$ cat src/rtl/ps2_host_tx.sv
// Host-to-device PS/2 command transmitter: inhibit, start bit, 8 data + odd parity + stop, device ack check.
// Latency: ~INHIBIT_US + 11 device clocks per byte; backpressure: tx_ready low (tx_valid ignored) outside IDLE.
module ps2_host_tx #(
    parameter int CLK_HZ       = 100_000_000,
    parameter int INHIBIT_US   = 120,
    parameter int START_TMO_US = 15000,
    parameter int BIT_TMO_US   = 2000,
    parameter int FILT_LEN     = 4
) (
    input  logic       clk,
    input  logic       rst,
    input  logic [7:0] tx_data,
    input  logic       tx_valid,
    output logic       tx_ready,
    input  logic       ps2_clk_in,
    input  logic       ps2_data_in,
    output logic       ps2_clk_oe,
    output logic       ps2_data_oe,
    output logic       busy,
    output logic       done,
    output logic       ack_ok
);
    localparam int unsigned INH_CYC   = 32'((64'(INHIBIT_US)   * 64'(CLK_HZ)) / 64'd1_000_000);
    localparam int unsigned START_CYC = 32'((64'(START_TMO_US) * 64'(CLK_HZ)) / 64'd1_000_000);
    localparam int unsigned BIT_CYC   = 32'((64'(BIT_TMO_US)   * 64'(CLK_HZ)) / 64'd1_000_000);
    localparam int unsigned TMR_MAX   = (INH_CYC > START_CYC) ? ((INH_CYC > BIT_CYC) ? INH_CYC : BIT_CYC)
                                                              : ((START_CYC > BIT_CYC) ? START_CYC : BIT_CYC);
    localparam int TMR_W = $clog2(TMR_MAX + 1);
    localparam int FC_W  = $clog2(FILT_LEN + 1);

    localparam logic [TMR_W-1:0] INH_LOAD   = TMR_W'(INH_CYC - 1);
    localparam logic [TMR_W-1:0] START_LOAD = TMR_W'(START_CYC - 1);
    localparam logic [TMR_W-1:0] BIT_LOAD   = TMR_W'(BIT_CYC - 1);
    localparam logic [FC_W-1:0]  FILT_LAST  = FC_W'(FILT_LEN - 1);

    typedef enum logic [3:0] {
        S_IDLE, S_INHIBIT, S_REQ, S_WAIT_FIRST, S_XFER, S_ACK, S_WAIT_IDLE, S_DONE, S_FAIL
    } state_t;

    state_t            state_q, state_d;
    logic              clk_s1_q, clk_s1_d, clk_s2_q, clk_s2_d;
    logic              data_s1_q, data_s1_d, data_s2_q, data_s2_d;
    logic              clk_filt_q, clk_filt_d;
    logic [FC_W-1:0]   filt_cnt_q, filt_cnt_d;
    logic [TMR_W-1:0]  tmr_q, tmr_d;
    logic [7:0]        byte_q, byte_d;
    logic              par_q, par_d;
    logic [3:0]        bit_q, bit_d;
    logic              ack_q, ack_d;
    logic              clk_oe_q, clk_oe_d, data_oe_q, data_oe_d;
    logic              busy_q, busy_d, ready_q, ready_d;
    logic              done_q, done_d, ack_ok_q, ack_ok_d;
    logic              fe, tmr_expired, to_fail;

    always_comb begin
        clk_s1_d   = ps2_clk_in;
        clk_s2_d   = clk_s1_q;
        data_s1_d  = ps2_data_in;
        data_s2_d  = data_s1_q;
        clk_filt_d = clk_filt_q;
        filt_cnt_d = filt_cnt_q;
        fe         = 1'b0;

        // New clock level accepted only after FILT_LEN consecutive differing samples.
        if (clk_s2_q == clk_filt_q) begin
            filt_cnt_d = '0;
        end else if (filt_cnt_q == FILT_LAST) begin
            clk_filt_d = clk_s2_q;
            filt_cnt_d = '0;
            fe         = clk_filt_q;
        end else begin
            filt_cnt_d = filt_cnt_q + FC_W'(1);
        end

        state_d     = state_q;
        byte_d      = byte_q;
        par_d       = par_q;
        bit_d       = bit_q;
        ack_d       = ack_q;
        clk_oe_d    = clk_oe_q;
        data_oe_d   = data_oe_q;
        busy_d      = busy_q;
        ready_d     = ready_q;
        done_d      = 1'b0;
        ack_ok_d    = 1'b0;
        to_fail     = 1'b0;
        tmr_expired = (tmr_q == '0);
        tmr_d       = tmr_expired ? tmr_q : tmr_q - TMR_W'(1);

        case (state_q)
            S_IDLE: begin
                if (tx_valid && ready_q) begin
                    byte_d   = tx_data;
                    par_d    = ~^tx_data;
                    ack_d    = 1'b0;
                    bit_d    = '0;
                    clk_oe_d = 1'b1;
                    busy_d   = 1'b1;
                    ready_d  = 1'b0;
                    state_d  = S_INHIBIT;
                end
            end
            S_INHIBIT: begin
                if (tmr_expired) begin
                    data_oe_d = 1'b1;
                    state_d   = S_REQ;
                end
            end
            S_REQ: begin
                clk_oe_d = 1'b0;
                state_d  = S_WAIT_FIRST;
            end
            S_WAIT_FIRST: begin
                if (fe) begin
                    data_oe_d = ~byte_q[0];
                    bit_d     = 4'd1;
                    state_d   = S_XFER;
                end else if (tmr_expired) begin
                    to_fail = 1'b1;
                end
            end
            S_XFER: begin
                if (fe) begin
                    bit_d = bit_q + 4'd1;
                    if (bit_q <= 4'd7) begin
                        data_oe_d = ~byte_q[bit_q[2:0]];
                    end else if (bit_q == 4'd8) begin
                        data_oe_d = ~par_q;
                    end else begin
                        data_oe_d = 1'b0;
                        state_d   = S_ACK;
                    end
                end else if (tmr_expired) begin
                    to_fail = 1'b1;
                end
            end
            S_ACK: begin
                if (fe) begin
                    if (!data_s2_q) begin
                        ack_d   = 1'b1;
                        state_d = S_WAIT_IDLE;
                    end else begin
                        to_fail = 1'b1;
                    end
                end else if (tmr_expired) begin
                    to_fail = 1'b1;
                end
            end
            S_WAIT_IDLE: begin
                if (clk_s2_q && data_s2_q) begin
                    done_d   = 1'b1;
                    ack_ok_d = ack_q;
                    state_d  = S_DONE;
                end else if (tmr_expired) begin
                    to_fail = 1'b1;
                end
            end
            S_DONE, S_FAIL: begin
                busy_d  = 1'b0;
                ready_d = 1'b1;
                state_d = S_IDLE;
            end
            default: begin
                clk_oe_d  = 1'b0;
                data_oe_d = 1'b0;
                busy_d    = 1'b0;
                ready_d   = 1'b1;
                state_d   = S_IDLE;
            end
        endcase

        if (to_fail) begin
            clk_oe_d  = 1'b0;
            data_oe_d = 1'b0;
            done_d    = 1'b1;
            ack_ok_d  = 1'b0;
            state_d   = S_FAIL;
        end

        // Only bit-phase states restart on fe; the inhibit's own clock pull-down must not stretch it.
        if ((state_d != state_q) || (fe && (state_q inside {S_XFER, S_ACK, S_WAIT_IDLE}))) begin
            case (state_d)
                S_INHIBIT:                   tmr_d = INH_LOAD;
                S_WAIT_FIRST:                tmr_d = START_LOAD;
                S_XFER, S_ACK, S_WAIT_IDLE:  tmr_d = BIT_LOAD;
                default:                     tmr_d = '0;
            endcase
        end
    end

    always_ff @(posedge clk or negedge rst) begin
        if (!rst) begin
            state_q    <= S_IDLE;
            clk_s1_q   <= 1'b1;
            clk_s2_q   <= 1'b1;
            data_s1_q  <= 1'b1;
            data_s2_q  <= 1'b1;
            clk_filt_q <= 1'b1;
            filt_cnt_q <= '0;
            tmr_q      <= '0;
            byte_q     <= '0;
            par_q      <= 1'b0;
            bit_q      <= '0;
            ack_q      <= 1'b0;
            clk_oe_q   <= 1'b0;
            data_oe_q  <= 1'b0;
            busy_q     <= 1'b0;
            ready_q    <= 1'b1;
            done_q     <= 1'b0;
            ack_ok_q   <= 1'b0;
        end else begin
            state_q    <= state_d;
            clk_s1_q   <= clk_s1_d;
            clk_s2_q   <= clk_s2_d;
            data_s1_q  <= data_s1_d;
            data_s2_q  <= data_s2_d;
            clk_filt_q <= clk_filt_d;
            filt_cnt_q <= filt_cnt_d;
            tmr_q      <= tmr_d;
            byte_q     <= byte_d;
            par_q      <= par_d;
            bit_q      <= bit_d;
            ack_q      <= ack_d;
            clk_oe_q   <= clk_oe_d;
            data_oe_q  <= data_oe_d;
            busy_q     <= busy_d;
            ready_q    <= ready_d;
            done_q     <= done_d;
            ack_ok_q   <= ack_ok_d;
        end
    end

    assign tx_ready    = ready_q;
    assign busy        = busy_q;
    assign done        = done_q;
    assign ack_ok      = ack_ok_q;
    assign ps2_clk_oe  = clk_oe_q;
    assign ps2_data_oe = data_oe_q;

endmodule

$ cat config.mk
export PLATFORM = asap7
export DESIGN_NAME = ps2_host_tx
export DESIGN_NICKNAME = d
export VERILOG_FILES = /design/src/rtl/ps2_host_tx.sv
export SDC_FILE = /design/constraint.sdc
export NUM_CORES = 1
export LEC_CHECK = 0
export CAP_MARGIN = 20
export CORE_AREA = 1 1 11.1 13.2
export CORNER = BC
export CTS_CLUSTER_DIAMETER = 15
export DETAILED_ROUTE_END_ITERATION = 10
export DIE_AREA = 0 0 12.1 14.2
export DONT_BUFFER_PORTS = 1
export GPL_TIMING_DRIVEN = 0
export PLACE_DENSITY = 0.58
export SYNTH_ARGS = -nofsm -noshare
export SYNTH_HDL_FRONTEND = slang
export SYNTH_SLANG_ARGS = --single-unit
$ cat constraint.sdc
# times in ps, capacitances in fF
create_clock -name clk -period 340 [get_ports clk]
set_input_delay 51 -clock clk [delete_from_list [all_inputs] [get_ports clk]]
set_output_delay 51 -clock clk [all_outputs]
set_load 0.5 [all_outputs]
==> results.cfg, run 1 <==
[place]
io_buffer_count = 0
dp_hpwl_um = 618
gp_congestion = 0.526

[worst_setup_path]
path_buf_inv = 2
crit_family = simple AND/OR/NAND/NOR gates
crit_required_ps = 372
worstPathArrival_ps = 347
crit_type = reg -> reg
crit_path_cell_trace = AND4x2 -> AND5x2 -> NAND3x1 -> AO32x1 -> OA211x2 -> OR2x2 -> BUFx4f -> NAND2x1 -> BUFx2 -> OA21x2
worst_path_max_delay_cell = DFFASRHQNx1
cp_max_fo = 10
critPathLaunchType = register
slowest_delay_ps = 54
cp-end-kind = register

[layout]
regArea_um2 = 20.1
syn_to_final_growth_pct = 12.5
fillCellCount = 620
antenna_cells = 0
final_cell_mix = 53 x DFFASRHQNx1, 53 x TIEHIx1, 30 x AO21x1
nets = 407
multi_input_area_um2 = 24.5
drive_above_1_share_pct = 32.9

[timing]
finClkSkew_ps = 3.19
drv_slew = 0
finalHoldViolCount = 0
whs_ps = 2.32
fin_setup_tns_ps = 0
finalSetupViolCount = 0
fin_crit_ps = 314
clock.fmax_mhz = 3180
rsz0062_at_grt = false
worst_pin_slew_ps = 182
fin_crit_sh_pct = 92.5
max-slew-margin-rel_pct = 43.3

[grt]
grt_pass1_vias = 2871
grt_pass1_wl_um = 1390
grt_max_degree = 54
track_usage_pct = 6.26
grt_overflow = 0

[clocking]
numCtsBuffers = 5
clockBufferDepth = 2
clk_pin_slew_ps = 22
cts_tree = built
cts-root-buf = BUFx4
cts.repair.resized = 0
htreeDepth = 2
insertion_delay_ps = 45
clock-sinks = 53

[pwr]
finalPower_mw = 1.07
cellPowerDensity_nw_per_um2 = 20200
p_leak_nw = 27.7
vdd_drop_max_mv = 4.84

[route]
wirelength_um = 863
vias_per_cell = 6.65
drtAntennaViolNets = 0
drcViolationCount = 0
m2_length_um = 327
m3_length_um = 459
wl_per_cell_um = 1.79
vias = 3210
dr.pass1.iters = 4
dr_wl_m4_um = 62
drt_iter0_drc = 93

[yosys]
synth_comb_area_leader = simple AND/OR/NAND/NOR gates
ys_ff_latch = 53
synth_largest_area_cell = DFFASRHQNx1
synth_cells = 332
async_reset_ff_share_pct = 100
syn_avg_cell_area_um2 = 0.142
synth_xor_area_share_pct = 6.46
synth_adder_area_share_pct = 0
yosys.area_share.simple_pct = 23.9
synth_warnings = 1
synthDistinctLibCells = 35
synth_top_area_share_pct = 42.6
yosysSeqAreaShare_pct = 42.6
synth_flop_cell = DFFASRHQNx1
ys_top_cells_by_area = DFFASRHQNx1 43%, OA21x2 6.3%, AO21x1 5.6%, XNOR2x2 5.4%, AND2x2 4.8%
synth_compound_area_share_pct = 21.6
syn-cell-area_um2 = 47.2

[die]
rows = 44
die_width_um = 12.1
dieArea_um2 = 172
num_io_pins = 19
initial_utilization_pct = 39.5
die-height_um = 14.2
core_um2 = 119

[status]
status = finished, final reports clean

[run]
max_cap_violations = 0

[hold_path]
hold_class = in -> reg
==> through the flow <==
step                      setup WS (ps)  cell area [um2]  cells  utilization [%]
final                              25.6             53.1    483             44.5
after global routing               17.3             53.1    483             44.5
after CTS                          25.9             53.1    483             44.5
after detailed placement           28.5             52.0    472             43.6
after global placement             28.2             52.0    472             43.6
after floorplan                    48.5             49.4    384                -
==> what timing repair did <==
| action | CTS | global route |
|---|---|---|
| hold buffers | 3 | 0 |
| endpoints found under the hold margin | 55 | 0 |
| setup buffers | 0 | 0 |
==> final cells by class <==
class	instances	share of cell area, %
Multi-Input combinational cell	234	46.2
Tie cell	53	4.37
Tap cell	88	4.84
Timing Repair Buffer	3	0.412
Clock inverter	1	0.137
Buffer	15	2.28
Inverter	29	2.42
Sequential cell	53	37.9
Clock buffer	7	1.43
==> final timing paths <==
| check | from | endpoint | slack, ps | cells past startpoint |
|---|---|---|---|---|
| min reg2reg | data_s1_q | data_s2_q | 32 | 1 |
| max in group asynchronous | rst | tx_ready | 234 | 1 |
| max reg2reg | tmr_q[1] | tmr_q[16] | 26 | 10 |
| max | tmr_q[1] | tmr_q[16] | 26 | 10 |
| min in group asynchronous | rst | filt_cnt_q[2] | 40 | 1 |
| min | ps2_clk_in | clk_s1_q | 2 | 1 |
==> cells in the mapped netlist (all sizes together) (2+ instances only) <==
| library cell | n |
|---|---|
| AO221 | 2 |
| AO21 | 30 |
| OR3 | 7 |
| OA211 | 14 |
| AND4 | 18 |
| XOR2 | 3 |
| AOI21 | 11 |
| AND5 | 3 |
| OA21 | 29 |
| DFFASRHQN | 53 |
| OAI21 | 4 |
| OR5 | 4 |
| AND2 | 26 |
| OR2 | 8 |
| NAND2 | 9 |
| AO22 | 2 |
| NOR2 | 21 |
| BUF | 15 |
| XNOR2 | 16 |
| OR4 | 7 |
| INV | 29 |
| AND3 | 15 |
==> cell families after synthesis <==
kind of cell | after synthesis
simple gates | 119
compound gates | 96
flops | 53
buf+inv | 44
xor+xnor | 19
other cells | 1
==> state kept, by name, indices dropped and copies added (netlist names) <==
signal,flops
busy,1
ps2_data_oe,1
bit_q,4
clk_s2_q,1
filt_cnt_q,3
data_s2_q,1
ps2_clk_oe,1
ack_q,1
tmr_q,21
clk_filt_q,1
byte_q,8
tx_ready,1
par_q,1
ack_ok,1
clk_s1_q,1
done,1
state_q,4
data_s1_q,1
==> per-layer routing <==
| layer | part of all wire, % | global-route usage (%) |
|---|---|---|
| M3 | 53 | 13.6 |
| M5 | 1.6 | 1.63 |
| M2 | 38 | 13.2 |
| M4 | 7.2 | 1.82 |
| M7 | 0 | 0 |
| M6 | 0 | 0 |
==> power breakdown <==
part | leakage [nW] | internal, mW | switching, mW
combinational | 21.1 | 0.315 | 0.249
clock | 0.625 | 0.0541 | 0.0755
sequential | 5.98 | 0.311 | 0.0684
Power figures use the tool's default switching activity.
==> inputs of run 2 (changes only) <==
==> constraint.sdc (replaced) <==
# times in ps, capacitances in fF
create_clock -name clk -period 340 [get_ports clk]
set_input_delay 34 -clock clk [delete_from_list [all_inputs] [get_ports clk]]
set_output_delay 34 -clock clk [all_outputs]
set_load 0.5 [all_outputs]
==> run 2 against run 1 <==
  * Die area did not move
  * Maximum frequency barely moved
  * Sequential share of layout area fell by 0.91 points
  * Setup slack got worse by 0.10 ps
  * Total power rose by 1.7%
  * Clock skew barely moved
  * Non-clock buffer count rose by 18
  * Largest cell class unchanged
  * Largest power group unchanged
==> results.cfg, run 2 (synthesis results as in run 1) <==
[clocking]
clock-sinks = 53
cts.repair.resized = 0
clockBufferDepth = 2
postCtsHoldBufs = 21
htreeDepth = 2
cts_setup_buffers = 0
numCtsBuffers = 5
cts_tree = built
cts-root-buf = BUFx4
clk_pin_slew_ps = 22
insertion_delay_ps = 44

[pwr]
p_leak_nw = 28.5
cellPowerDensity_nw_per_um2 = 20100
finalPower_mw = 1.09
vdd_drop_max_mv = 4.60

[status]
status = finished, final reports clean

[layout]
largestRegisters = tmr_q: 21 flops, byte_q: 8 flops
regMostFlops = tmr_q
final_cell_mix = 53 x DFFASRHQNx1, 53 x TIEHIx1, 35 x BUFx2
fillCellCount = 625
antenna_cells = 0
post-route-cell-area_um2 = 54.4
nets = 425
drive_above_1_share_pct = 35.8
post-route-util_pct = 45.6
syn_to_final_growth_pct = 15.3
largest_reg_flops = 21

[worst_setup_path]
crit_type = reg -> reg
slowest_delay_ps = 54
worstPathArrival_ps = 347
cp_max_fo = 10
crit_path_cell_trace = AND4x2 -> AND5x2 -> NAND3x1 -> AO32x1 -> OA211x2 -> OR2x2 -> BUFx4f -> NAND2x1 -> BUFx2 -> OA21x2
cp-end-kind = register
crit_required_ps = 372
worst_path_max_delay_cell = DFFASRHQNx1
crit_start = tmr_q[1]
critPathLaunchType = register
timing.rr.start = tmr_q[1]

[timing]
drv_slew = 0
worst_pin_slew_ps = 181
fin_setup_tns_ps = 0
clock.fmax_mhz = 3180
finalSetupViolCount = 0
max-slew-margin-rel_pct = 43.5
finClkSkew_ps = 3.16
rsz0062_at_grt = false
finalHoldViolCount = 0
fin_crit_sh_pct = 92.5
whs_ps = 7.77
fin_crit_ps = 314

[place]
placed_area_um2 = 52.0
io_buffer_count = 0
dp_hpwl_um = 618
gp_congestion = 0.526

[route]
drcViolationCount = 0
wirelength_um = 889
wl_per_cell_um = 1.77
dr.pass1.iters = 4
drt_iter0_drc = 109
vias = 3276
drtAntennaViolNets = 0
vias_per_cell = 6.54

[hold_path]
min_from = tx_data[6]
hold_class = in -> reg

[die]
die_width_um = 12.1
rows = 44
die-height_um = 14.2
core_um2 = 119
num_io_pins = 19
dieArea_um2 = 172
initial_utilization_pct = 39.5

[grt]
grt_pass1_wl_um = 1440
grt_overflow = 0
track_usage_pct = 6.44
grt_pass1_vias = 3003
grt_max_degree = 54

[run]
max_cap_violations = 0
## run 2: cell types whose count changed in the layout (fill, tap and decap cells not counted)
cell	before	now
BUFx2	17	35
## run 2: area by class of cell
type | instances | area (um2) | area share [%]
Multi-Input combinational cell | 234 | 24.5 | 45.1
Inverter | 29 | 1.28 | 2.36
Clock inverter | 1 | 0.0729 | 0.134
Timing Repair Buffer | 21 | 1.53 | 2.82
Clock buffer | 7 | 0.758 | 1.39
Tie cell | 53 | 2.32 | 4.26
Tap cell | 88 | 2.57 | 4.72
Sequential cell | 53 | 20.1 | 37.0
Buffer | 15 | 1.21 | 2.23
## run 2: worst max-delay path, delay by kind of cell, from the launching register on
kind            cells  cell delay, ps
compound gates      3              77
buf+inv             2              42
flops               1              54
simple gates        5             124
## run 2: worst paths after layout
kind / end / slack (ps) / cells past startpoint
setup / recovery: tmr_q[16] / 26 / 10
hold / removal: byte_q[6] / 8 / 2
setup reg to reg: tmr_q[16] / 26 / 10
hold reg to reg: data_s2_q / 32 / 1
max in group asynchronous: tx_ready / 252 / 1
min in group asynchronous: filt_cnt_q[2] / 24 / 1
## run 2: through the flow
stage / setup WS (ps) / instances
floorplan: 48.5 / 384
global placement: 28.2 / 472
detailed placement: 28.5 / 472
CTS: 25.9 / 501
global route: 17.3 / 501
finish: 25.5 / 501
## run 2: report_power, final
group	total [mW]	switching, mW	internal, mW
sequential	0.380	0.0689	0.311
clock	0.130	0.0757	0.0541
combinational	0.582	0.254	0.329
## run 2: metal layers
layer	wire (um)	track usage, %
M6	0	0
M7	0	0
M2	338	13.2
M3	482	14.5
M5	14	1.61
M4	54	1.79
